`src/rtl/cmd_mode_switch.sv`:
```
// cmd_mode_switch: decodes 16-bit host commands into NUM_CH mode bits.
// A command is applied only after CONFIRM_CNT identical consecutive strobes,
// and each real mode change is followed by a HOLDOFF-cycle lockout window.
// Optional: define CMD_WDOG_EN to add an inactivity watchdog that clears all
// mode bits after TIMEOUT cycles without a valid-prefix strobe.
module cmd_mode_switch #(
    parameter int          NUM_CH      = 4,
    parameter int          CONFIRM_CNT = 2,
    parameter int          HOLDOFF     = 24000,
    parameter logic [7:0]  CMD_PREFIX  = 8'hC8,
    parameter logic [3:0]  CH_BASE     = 4'h9,
    parameter int          TIMEOUT     = 24000000
) (
    input  logic              clk_24m,
    input  logic              rst,
    input  logic [15:0]       cmd,
    input  logic              cmd_valid,
    output logic [NUM_CH-1:0] mode,
    output logic [NUM_CH-1:0] mode_chg,
    output logic              cmd_ack,
    output logic              cmd_err,
    output logic              busy
);

    typedef enum logic [1:0] {
        IDLE,
        COUNT,
        APPLY,
        LOCK
    } state_t;

    localparam int         LOCK_W      = (HOLDOFF > 1) ? $clog2(HOLDOFF) : 1;
    localparam logic [3:0] CONFIRM_TGT = 4'(CONFIRM_CNT);
    localparam logic [3:0] OP_SET      = 4'h1;
    localparam logic [3:0] OP_CLR      = 4'h4;
    localparam logic [3:0] OP_TGL      = 4'h7;
    localparam logic [3:0] OP_ALL      = 4'hF;

    state_t              state, state_nxt;
    logic [3:0]          confirm_cnt, confirm_cnt_nxt;
    logic [15:0]         held_cmd, held_cmd_nxt;
    logic [LOCK_W-1:0]   lock_cnt, lock_cnt_nxt;
    logic [NUM_CH-1:0]   mode_nxt, mode_chg_nxt, mode_new;
    logic                cmd_ack_nxt, cmd_err_nxt;

    logic [15:0]         cmd_q;
    logic                cmd_valid_q;
    logic                in_prefix_ok, in_legal, cmd_ok, cmd_bad;
    logic [NUM_CH-1:0]   in_mask, held_mask;
    logic                wd_fire;

    // One-hot channel select for a channel field; all zero when the field
    // falls below CH_BASE or beyond the last implemented channel.
    function automatic logic [NUM_CH-1:0] chan_mask(input logic [3:0] sel);
        logic [NUM_CH-1:0] m;
        logic [4:0]        off;
        m   = '0;
        off = {1'b0, sel} - {1'b0, CH_BASE};
        for (int i = 0; i < NUM_CH; i++) begin
            m[i] = !off[4] && (off == 5'(i));
        end
        return m;
    endfunction

    // Register the incoming strobe so decode works from a stable copy.
    always_ff @(posedge clk_24m) begin
        if (rst) begin
            cmd_q       <= '0;
            cmd_valid_q <= 1'b0;
        end else begin
            cmd_q       <= cmd;
            cmd_valid_q <= cmd_valid;
        end
    end

    assign in_prefix_ok = (cmd_q[15:8] == CMD_PREFIX);
    assign in_mask      = chan_mask(cmd_q[7:4]);
    assign held_mask    = chan_mask(held_cmd[7:4]);

    // Opcode legality: per-channel ops need an existing channel, clear-all
    // must address the base channel code.
    always_comb begin
        in_legal = 1'b0;
        case (cmd_q[3:0])
            OP_SET, OP_CLR, OP_TGL: in_legal = |in_mask;
            OP_ALL:                 in_legal = (cmd_q[7:4] == CH_BASE);
            default:                in_legal = 1'b0;
        endcase
    end

    assign cmd_ok  = cmd_valid_q && in_prefix_ok && in_legal;
    assign cmd_bad = cmd_valid_q && in_prefix_ok && !in_legal;

    // Mode vector that the held command would produce if applied now.
    always_comb begin
        mode_new = mode;
        case (held_cmd[3:0])
            OP_SET:  mode_new = mode | held_mask;
            OP_CLR:  mode_new = mode & ~held_mask;
            OP_TGL:  mode_new = mode ^ held_mask;
            OP_ALL:  mode_new = '0;
            default: mode_new = mode;
        endcase
    end

`ifdef CMD_WDOG_EN
    localparam logic [24:0] WD_LAST = 25'(TIMEOUT - 1);

    logic [24:0] wd_cnt;
    logic        wd_kick;

    assign wd_kick = cmd_valid_q && in_prefix_ok;
    assign wd_fire = !wd_kick && (wd_cnt == WD_LAST);

    // Inactivity counter, restarted by any strobe carrying the right prefix.
    always_ff @(posedge clk_24m) begin
        if (rst || wd_kick || wd_fire) begin
            wd_cnt <= '0;
        end else begin
            wd_cnt <= wd_cnt + 25'd1;
        end
    end
`else
    assign wd_fire = 1'b0;

    // TIMEOUT only matters with the watchdog built in; this empty block keeps
    // the parameter referenced so both builds share one parameter list.
    if (TIMEOUT < 1) begin : g_timeout_unused
    end
`endif

    // Next-state and next-output logic: confirmation, apply and lockout.
    always_comb begin
        state_nxt       = state;
        confirm_cnt_nxt = confirm_cnt;
        held_cmd_nxt    = held_cmd;
        lock_cnt_nxt    = lock_cnt;
        mode_nxt        = mode;
        mode_chg_nxt    = '0;
        cmd_ack_nxt     = 1'b0;
        cmd_err_nxt     = 1'b0;

        case (state)
            IDLE: begin
                if (cmd_ok) begin
                    held_cmd_nxt    = cmd_q;
                    confirm_cnt_nxt = 4'd1;
                    state_nxt       = (CONFIRM_CNT == 1) ? APPLY : COUNT;
                end else if (cmd_bad) begin
                    cmd_err_nxt     = 1'b1;
                    confirm_cnt_nxt = 4'd0;
                end
            end

            COUNT: begin
                if (cmd_valid_q) begin
                    if (cmd_ok && (cmd_q == held_cmd)) begin
                        confirm_cnt_nxt = confirm_cnt + 4'd1;
                        if ((confirm_cnt + 4'd1) == CONFIRM_TGT) begin
                            state_nxt = APPLY;
                        end
                    end else if (cmd_ok) begin
                        held_cmd_nxt    = cmd_q;
                        confirm_cnt_nxt = 4'd1;
                    end else begin
                        cmd_err_nxt     = cmd_bad;
                        confirm_cnt_nxt = 4'd0;
                        state_nxt       = IDLE;
                    end
                end
            end

            APPLY: begin
                mode_nxt        = mode_new;
                mode_chg_nxt    = mode ^ mode_new;
                cmd_ack_nxt     = 1'b1;
                confirm_cnt_nxt = 4'd0;
                if ((|(mode ^ mode_new)) && (HOLDOFF > 0)) begin
                    state_nxt    = LOCK;
                    lock_cnt_nxt = LOCK_W'(HOLDOFF - 1);
                end else begin
                    state_nxt    = IDLE;
                end
            end

            LOCK: begin
                if (lock_cnt == '0) begin
                    state_nxt = IDLE;
                end else begin
                    lock_cnt_nxt = lock_cnt - 1'b1;
                end
            end

            default: begin
                state_nxt = IDLE;
            end
        endcase

        if (wd_fire) begin
            state_nxt       = IDLE;
            confirm_cnt_nxt = 4'd0;
            lock_cnt_nxt    = '0;
            mode_nxt        = '0;
            mode_chg_nxt    = mode;
            cmd_ack_nxt     = 1'b0;
            cmd_err_nxt     = 1'b0;
        end
    end

    // State, counters, held command and registered outputs.
    always_ff @(posedge clk_24m) begin
        if (rst) begin
            state       <= IDLE;
            confirm_cnt <= 4'd0;
            held_cmd    <= '0;
            lock_cnt    <= '0;
            mode        <= '0;
            mode_chg    <= '0;
            cmd_ack     <= 1'b0;
            cmd_err     <= 1'b0;
        end else begin
            state       <= state_nxt;
            confirm_cnt <= confirm_cnt_nxt;
            held_cmd    <= held_cmd_nxt;
            lock_cnt    <= lock_cnt_nxt;
            mode        <= mode_nxt;
            mode_chg    <= mode_chg_nxt;
            cmd_ack     <= cmd_ack_nxt;
            cmd_err     <= cmd_err_nxt;
        end
    end

    assign busy = (state == LOCK);

endmodule

```
`config.mk`:
```
export PLATFORM = ihp-sg13g2
export DESIGN_NAME = cmd_mode_switch
export DESIGN_NICKNAME = d
export VERILOG_FILES = /design/src/rtl/cmd_mode_switch.sv
export SDC_FILE = /design/constraint.sdc
export NUM_CORES = 1
export LEC_CHECK = 0
export ABC_CLOCK_PERIOD_IN_PS = 1320
export BUFFER_PORTS_ARGS = -buffer_cell sg13g2_buf_4
export CORE_UTILIZATION = 35
export CTS_CLUSTER_SIZE = 4
export DETAILED_ROUTE_END_ITERATION = 8
export GPL_TIMING_DRIVEN = 0
export MAX_ROUTING_LAYER = Metal4
export SLEW_MARGIN = 30
export SYNTH_ARGS = -nofsm -noshare
export SYNTH_HDL_FRONTEND = slang
export SYNTH_SLANG_ARGS = --single-unit
```
`constraint.sdc`:
```
create_clock -name clk_24m -period 1.32 [get_ports clk_24m]
set_input_delay 0.33 -clock clk_24m [delete_from_list [all_inputs] [get_ports clk_24m]]
set_output_delay 0.33 -clock clk_24m [all_outputs]
set_load 0.005 [all_outputs]
```
==> results.md, run 1 <==
- Run status: finished, violations left
- Failing checks: fanout limit, setup timing
- Ys flop type: dfrbpq_1
- Final wirelength: 12600 µm
- Die footprint: 29200 µm²
- CTS root buffer: buf_4
- Avg Cell Area, Syn: 16.4 µm²
- Min-Delay Path Depth: 2
- Iteration-0 DRC Markers: 267
- DP Area: 7440 µm²
- Max-fanout violation count: 1
- Setup TNS: -1.22 ns
- Final setup fails: 29
- DR pass1 iterations: 4
- Period minus WS final: 1.40 ns
- Area grow syn2layout: 33.3%
- Worst Hold Margin: 0.146 ns
- Final period util: 106%
- Max-cap violations: 0
- Distinct cells, synth: 37
- Yosys top cell area share: 48.5%
- Core area: 17900 µm²
- Synth Register Bits: 64
- Vias in the first global route: 3229
- Required time of the critical path: 1.54 ns
- Seq/Total Area, Yosys: 48.5%
- Buffers on Ports: 29
- Static Leakage: 632 nW
- CTS sink cnt: 64
- Critical R2R Launch: held_cmd[3]
- Post-Place Cells: 499
- Post-DP HPWL: 8940 µm
- Top cells by count, synth: dfrbpq_1, nor2b_1, o21ai_1, nor2_1, a21oi_1
- Hold wc startpoint: cmd[14]
- Well Taps: 0
- Synthesized cell area: 6460 µm²
- GR peak layer: Metal2
- Synthesis Warnings: 1
- Critical Path End Type: flop
- Final ANT Viol Nets: 0
- Die height: 171 µm
- Final Wtd Congestion: 0.601
- WHS Endpoint: cmd_q[14]
- Metal3 GRT Util: 9.41%
- Ranking of synthesized cells by area: dfrbpq_1, nor2b_1, o21ai_1, a21oi_1, xnor2_1
- Area leader, netlist: dfrbpq_1
- Antenna diodes: 0
- Fmax: 713 MHz
- R2R depth: 9
- CTS Buf Count: 17
- Tightest Pin Transition: 0.263 ns
- Proportion of layout cells with a drive suffix above 1: 20.0%
- Total Power: 4.25 mW
- Remaining global-route overflow: 0
- Total GRT Usage: 8.48%
- FP Rows: 35
- First-pass GRT wire length: 20200 µm
- Metal4 Track Usage GR: 0.125%
- Clock Path Buffers: 2
- Largest net degree at the start of global routing: 17
- Reg clk slew, reported paths: 0.03 ns
- Clock skew: 0.00581 ns
- Worst hold path class: primary input to flop
- TritonCTS clock tree: done
- Placement Setup Slack: -0.496 ns
- PwrDens: 493 nW/µm²
- IO Pins: 30
- Worst Path Max Fanout: 8
- Nets: 587
- Critical path arrival: 1.62 ns
- CP Class: flop to flop
- Hold Vio Cnt, Final: 0
- Initial antenna violation count: 0
- Design area: 8610 µm²
- Vias per inst: 5.80
- Final core utilization: 48.1%
- Die Wd: 171 µm
- Via count: 3282
- Fin. max-slew vios: 0
- Reg2reg end: lock_cnt[13]
- Final WS setup: -0.0817 ns
- RSZ-0062 raised after global routing: yes
- Htree depth: 4
- Metal2 Use GR: 15.6%
- Fin cells: 566
- DR DRC count: 0
- Worst skew pair latency: 0.33 ns
- Slew headroom: 89.5%
- Starting Density: 36.1%
- Wire per inst: 22.3 µm
- Reg-to-reg slack, setup: -0.08 ns
- Worst vdd ir: 13.5 mV
- Cell with the most instances after synthesis: dfrbpq_1
- Cells after Synth: 393
- Worst Setup Start Kind: flop
## layout by cell type, fill, tap and decap left out, types with 16 or more instances in the layout
| cell | count |
|---|---|
| buf_1 | 57 |
| nand2_1 | 17 |
| buf_8 | 29 |
| nor2_1 | 27 |
| o21ai_1 | 36 |
| buf_4 | 33 |
| a21oi_1 | 18 |
| dfrbpq_1 | 54 |
| xnor2_1 | 16 |
| tiehi | 64 |
| nor2b_1 | 38 |
## sequential cells by signal, summed over array words and instances, names as in the netlist
register	count
lock_cnt	15
mode	4
confirm_cnt	4
cmd_valid_q	1
cmd_ack	1
cmd_q	16
cmd_err	1
state	2
held_cmd	16
mode_chg	4
## worst max-delay path by stage
stage	startpoint	cells after the start	endpoint	slack, ns
2_1_floorplan	held_cmd[1]	8	lock_cnt[13]	0.06
3_3_place_gp	held_cmd[1]	7	lock_cnt[4]	-0.15
3_5_place_dp	held_cmd[2]	10	lock_cnt[13]	-0.50
4_1_cts	held_cmd[3]	9	lock_cnt[13]	-0.02
5_1_grt	held_cmd[1]	9	held_cmd[2]	-0.15
6_report	held_cmd[3]	9	lock_cnt[13]	-0.08
## logic make-up (layout without fill, tap and decap cells)
kind of cell / Yosys count / after routing / synth area share (%)
DFF: 64 / 64 / 48.5
buffers and inverters: 30 / 140 / 4.24
and+or+nand+nor: 192 / 192 / 28.3
xor gates and xnor gates: 19 / 19 / 4.27
muxes: 10 / 10 / 2.81
AOI/OAI and AO/OA: 77 / 77 / 11.7
other: 1 / 64 / 0.112
## area by class of cell
class | instances | area [µm²]
tie cells | 64 | 464
repair buffers | 95 | 1130
flip-flops and latches | 64 | 3150
plain buffers | 15 | 200
clock buffers | 17 | 392
multi-input cells | 298 | 3190
fillers | 1056 | 9300
inverters | 13 | 78.0
## routing by layer
layer | vias to the layer above | routed length [µm]
Metal2 | 1439 | 6410
Metal5 | - | 0
Metal1 | 1705 | -
Metal4 | 0 | 845
Metal3 | 138 | 5360
## where the power goes
part / total, mW / switching (mW) / internal, mW
Combinational: 0.136 / 0.0704 / 0.0654
Clock: 1.45 / 0.533 / 0.911
Sequential: 2.66 / 0.0146 / 2.65
Total: 4.25 / 0.618 / 3.63
## critical path, cell delays in order, from the launching register on
cell and delay [ns]:
dfrbpq_2 0.20, buf_8 0.08, and3_1 0.10, and2_1 0.08, o21ai_1 0.14, nand4_1 0.21, o21ai_1 0.14, buf_4 0.14
buf_16 0.08, and3_1 0.10
## what timing repair did
item | CTS | global route
gates resized for setup | 41 | 24
endpoints found under the hold margin | 0 | 0
pin swaps | 18 | 34
hold buffers | 0 | 0
setup endpoints to repair | 37 | 47
setup buffers | 30 | 24
(Power assumes the default switching activity.)
==> run 2: changes to the inputs <==
CORE_UTILIZATION = 25   (was 35)
==> results.md, run 2 (synthesis gave the netlist of run 1 again) <==
- Static Leakage: 1090 nW
- Final WS setup: -0.0287 ns
- Run status: finished, violations left
- CTS Buf Count: 17
- Die footprint: 38300 µm²
- Proportion of layout cells with a drive suffix above 1: 22.4%
- IO Pins: 30
- Remaining global-route overflow: 0
- Die height: 196 µm
- Nets: 596
- Max-cap violations: 0
- Multi-input logic area: 3190 µm²
- Fin. max-slew vios: 0
- Well Taps: 0
- Reg2reg end: held_cmd[2]
- Wire per inst: 22.9 µm
- Reg area: 3170 µm²
- Vias in the first global route: 3358
- Vias per inst: 5.63
- CTS root buffer: buf_8
- DR pass1 iterations: 4
- Fillers: 1588
- Via count: 3237
- First-pass GRT wire length: 20900 µm
- Final Wtd Congestion: 0.600
- Period minus WS final: 1.35 ns
- Reg clk slew, reported paths: 0.03 ns
- PwrDens: 588 nW/µm²
- Worst vdd ir: 8.53 mV
- Fmax: 741 MHz
- Final ANT Viol Nets: 0
- Iteration-0 DRC Markers: 241
- Clock skew: 0.00644 ns
- Die Wd: 196 µm
- Area grow syn2layout: 40.1%
- Worst hold path class: primary input to flop
- Core area: 25500 µm²
- Initial antenna violation count: 0
- Antenna diodes: 0
- Top flop regs: cmd_q (16), held_cmd (16), lock_cnt (15)
- Most common cell after layout, fill and taps aside: tiehi
- Most frequent cells in the layout: tiehi, buf_1, dfrbpq_1, o21ai_1, nor2b_1
- Final setup fails: 11
- Total GRT Usage: 6.45%
- Worst Setup Start Kind: flop
- Largest net degree at the start of global routing: 17
- FP Rows: 42
- Buffers on Ports: 29
- Placement Setup Slack: -0.501 ns
- Hold Vio Cnt, Final: 0
- Min-Delay Path Depth: 2
- Slew headroom: 90.1%
- DR DRC count: 0
- Total Power: 5.32 mW
- R2R depth: 8
- Starting Density: 25.4%
- Final period util: 102%
- Worst Hold Margin: 0.188 ns
- Critical R2R Launch: held_cmd[1]
- Final core utilization: 35.6%
- WHS Endpoint: cmd_q[9]
- Htree depth: 4
- Tightest Pin Transition: 0.248 ns
- Critical Path End Type: flop
- Hold wc startpoint: cmd[9]
- Failing checks: fanout limit, setup timing
- Reg-to-reg slack, setup: -0.03 ns
- Clock Path Buffers: 2
- CP Class: flop to flop
- Max-fanout violation count: 1
- Post-DP HPWL: 9230 µm
- Required time of the critical path: 1.49 ns
- Worst Path Max Fanout: 8
- Critical path arrival: 1.52 ns
- RSZ-0062 raised after global routing: yes
- TritonCTS clock tree: done
- CTS sink cnt: 64
- Worst skew pair latency: 0.29 ns
- Final wirelength: 13200 µm
==> run 2: cell count changes in the layout (fill, tap and decap cells not counted), moves of 3 or more <==
cell      previous run  this run
buf_1               57        63
buf_8               29        14
dfrbpq_1            54        44
nor2b_2              2         5
a21oi_2              8         5
dfrbpq_2            10        20
nor2b_1             38        35
a21oi_1             18        21
buf_2                6        10
buf_16               2        18
==> run 2: worst max-delay path: stages (launching register included) <==
cell and delay, ns:
dfrbpq_2 0.23, xnor2_1 0.11, nand4_1 0.14, nor4_2 0.22
and2_2 0.19, buf_1 0.09, nor2b_2 0.04, buf_8 0.09
mux2_1 0.13
==> run 2: worst max-delay path by stage <==
stage | endpoint | startpoint | cells past startpoint | slack, ns
3_3_place_gp | held_cmd[9] | held_cmd[5] | 7 | -0.13
2_1_floorplan | lock_cnt[13] | held_cmd[1] | 8 | 0.06
6_report | held_cmd[2] | held_cmd[1] | 8 | -0.03
5_1_grt | state[1] | held_cmd[1] | 9 | -0.12
4_1_cts | lock_cnt[13] | held_cmd[2] | 10 | -0.03
3_5_place_dp | lock_cnt[13] | held_cmd[2] | 10 | -0.50
==> run 2: stage by stage <==
stage               instance area [µm²]  std cells  TNS, ns
detailed placement                 7440        499   -13.57
global route                       9050        575    -2.60
finish                             9050        575   -0.239
floorplan                          6920        456        0
global placement                   7340        485    -3.40
CTS                                8730        553   -0.127
==> run 2: routing by layer <==
metal	global-route usage, %	vias up	routed length, µm
Metal5	-	-	0
Metal4	0	0	364
Metal3	7.76	70	5990
Metal2	11.2	1437	6840
Metal1	-	1730	-
==> run 2: power by group <==
part	switching, mW	internal [mW]
sequential	0.0155	2.66
combinational	0.0736	0.0698
clock	0.692	1.81
total	0.781	4.54
==> run 2: final cells by class <==
class                      count  area share (%)
multi-input combinational    298            35.3
sequential                    64            35.0
timing repair buffer         105            13.5
clock buffer                  17            8.28
tie                           64            5.13
buffer                        14            1.94
inverter                      13           0.862
==> run 2: repair_timing <==
item,CTS,global route
setup buffers,41,31
pin swaps,26,36
resized for setup,43,35
hold buffers,0,0
endpoints found under the setup margin,38,52
==> run 3: changes to the inputs <==
REMOVE_ABC_BUFFERS = 1   (was default)
==> results.md, run 3 (synthesis gave the netlist of run 1 again) <==
- RSZ-0062 raised after global routing: yes
- First-pass GRT wire length: 20200 µm
- Clock skew: 0.00339 ns
- Core area: 25500 µm²
- CP max stage delay: 0.21 ns
- Clock Path Buffers: 2
- Most used cell, CP: buf_4
- Final period util: 104%
- Tightest Pin Transition: 0.275 ns
- Final wirelength: 12500 µm
- Crit-path leading delay family: simple AND/OR/NAND/NOR gates
- Period minus WS final: 1.37 ns
- Comb power frac: 2.6%
- Antenna diodes: 0
- Die height: 196 µm
- CTS root buffer: buf_8
- Fmax: 729 MHz
- Worst Path Max Fanout: 8
- Wire per inst: 22.6 µm
- Initial antenna violation count: 0
- Hold Buf Count CTS: 0
- Post-DP HPWL: 8940 µm
- TritonCTS clock tree: done
- Total GRT Usage: 6.22%
- Proportion of layout cells with a drive suffix above 1: 19.4%
- Placement Setup Slack: -0.483 ns
- DR DRC count: 0
- Slew headroom: 89.0%
- Sw Ratio: 14.4%
- Multi-input logic area: 3160 µm²
- Most frequent cells in the layout: tiehi, dfrbpq_1, buf_1, o21ai_1, nor2b_1
- IO Pins: 30
- Required time of the critical path: 1.49 ns
- CTS sink cnt: 64
- Power share of the clock group: 46.9%
- Area grow syn2layout: 34.4%
- CTS Buf Count: 17
- Run status: finished, violations left
- Final WS setup: -0.0523 ns
- Static Leakage: 1100 nW
- Worst Path Buf+Inv: 3
- Reg area: 3160 µm²
- DR pass1 iterations: 4
- Critical path arrival: 1.54 ns
- Critical Path End Type: flop
- Largest net degree at the start of global routing: 17
- Reg clk slew, reported paths: 0.03 ns
- Max-fanout violation count: 1
- Worst skew pair latency: 0.29 ns
- Metal4 wire length: 667 µm
- Starting Density: 25.4%
- Worst Setup Start Kind: flop
- Nets: 577
- Cell-by-cell trace of the critical path: nand3b_1 > buf_4 > buf_1 > nor4_2 > a22oi_1 > nand4_1 > o21ai_1 > buf_4 > and3_1
- Metal2 WL: 6500 µm
- Die Wd: 196 µm
- Worst hold path class: primary input to flop
- Failing checks: fanout limit, setup timing
- Most common cell after layout, fill and taps aside: tiehi
- Metal3 wire length: 5370 µm
- Final setup fails: 22
- Worst vdd ir: 8.71 mV
- Well Taps: 0
- Setup TNS: -0.443 ns
- Int Power: 4.53 mW
- Vias per inst: 5.86
- PwrDens: 609 nW/µm²
- Fin. max-slew vios: 0
- NetSw: 0.761 mW
- Remaining global-route overflow: 0
- Via count: 3257
- FP Rows: 42
- Max-cap violations: 0
- Top flop regs: cmd_q (16), held_cmd (16), lock_cnt (15)
- Buffers on Ports: 29
- Reg power frac: 50.5%
- CP Class: flop to flop
- Slowest cell on the critical path: dfrbpq_2
- Htree depth: 4
- Iteration-0 DRC Markers: 272
- Die footprint: 38300 µm²
- Vias in the first global route: 3243
- Final ANT Viol Nets: 0
- Fillers: 1647
- Final Wtd Congestion: 0.592
- Hold Vio Cnt, Final: 0
## run 3: power groups by stage
stage | clock (mW) | sequential, mW | combinational, mW
after global placement | 0 | 2.69 | 0.118
after global routing | 2.61 | 2.67 | 0.154
after detailed placement | 0 | 2.69 | 0.129
after CTS | 2.53 | 2.67 | 0.131
after floorplan | 0 | 2.68 | 0.0668
final | 2.48 | 2.67 | 0.137
## run 3: final timing paths
kind              cells after the start      endpoint  slack, ns         start
hold reg to reg                       1  held_cmd[10]       0.30  held_cmd[10]
setup reg to reg                      9  lock_cnt[13]      -0.05   held_cmd[6]
setup / recovery                      9  lock_cnt[13]      -0.05   held_cmd[6]
hold / removal                        2     cmd_q[13]       0.19       cmd[13]
## run 3: worst register-to-register path: cells and delay by family (launching register included)
kind / cells / stage delay [ns]
buf+inv: 3 / 0.36
flops: 1 / 0.21
simple gates: 4 / 0.42
compound gates: 2 / 0.27
## run 3: stage by stage
step	power, mW	area, µm²	hold slack (ns)	util [%]	std cells
after CTS	5.32	8420	0.173	33.1	534
after global placement	2.80	7140	0.278	28.0	468
after detailed placement	2.82	7300	0.284	28.7	491
after floorplan	2.75	6720	0.269	-	439
final	5.29	8680	0.192	34.1	556
after global routing	5.44	8680	0.166	34.1	556
## run 3: layout make-up
| cell class | instances | area share (%) |
|---|---|---|
| Timing Repair Buffer | 100 | 12.4 |
| Clock buffer | 17 | 8.63 |
| Tie cell | 64 | 5.35 |
| Sequential cell | 64 | 36.4 |
| Multi-Input combinational cell | 298 | 36.4 |
| Inverter | 13 | 0.898 |
## run 3: repair_timing
action | 4_1_cts | 5_1_grt
setup buffers | 29 | 25
pin swaps | 16 | 28
endpoints found under the hold margin | 0 | 0
gates resized for setup | 34 | 22
setup endpoints to repair | 39 | 42
## run 3: routing by layer
metal / global-route usage [%] / vias to the layer above / part of all wire [%]
Metal1: - / 1691 / -
Metal2: 11.2 / 1442 / 52
Metal3: 7.13 / 124 / 43
Metal4: 0.0232 / 0 / 5.3
Metal5: - / - / 0
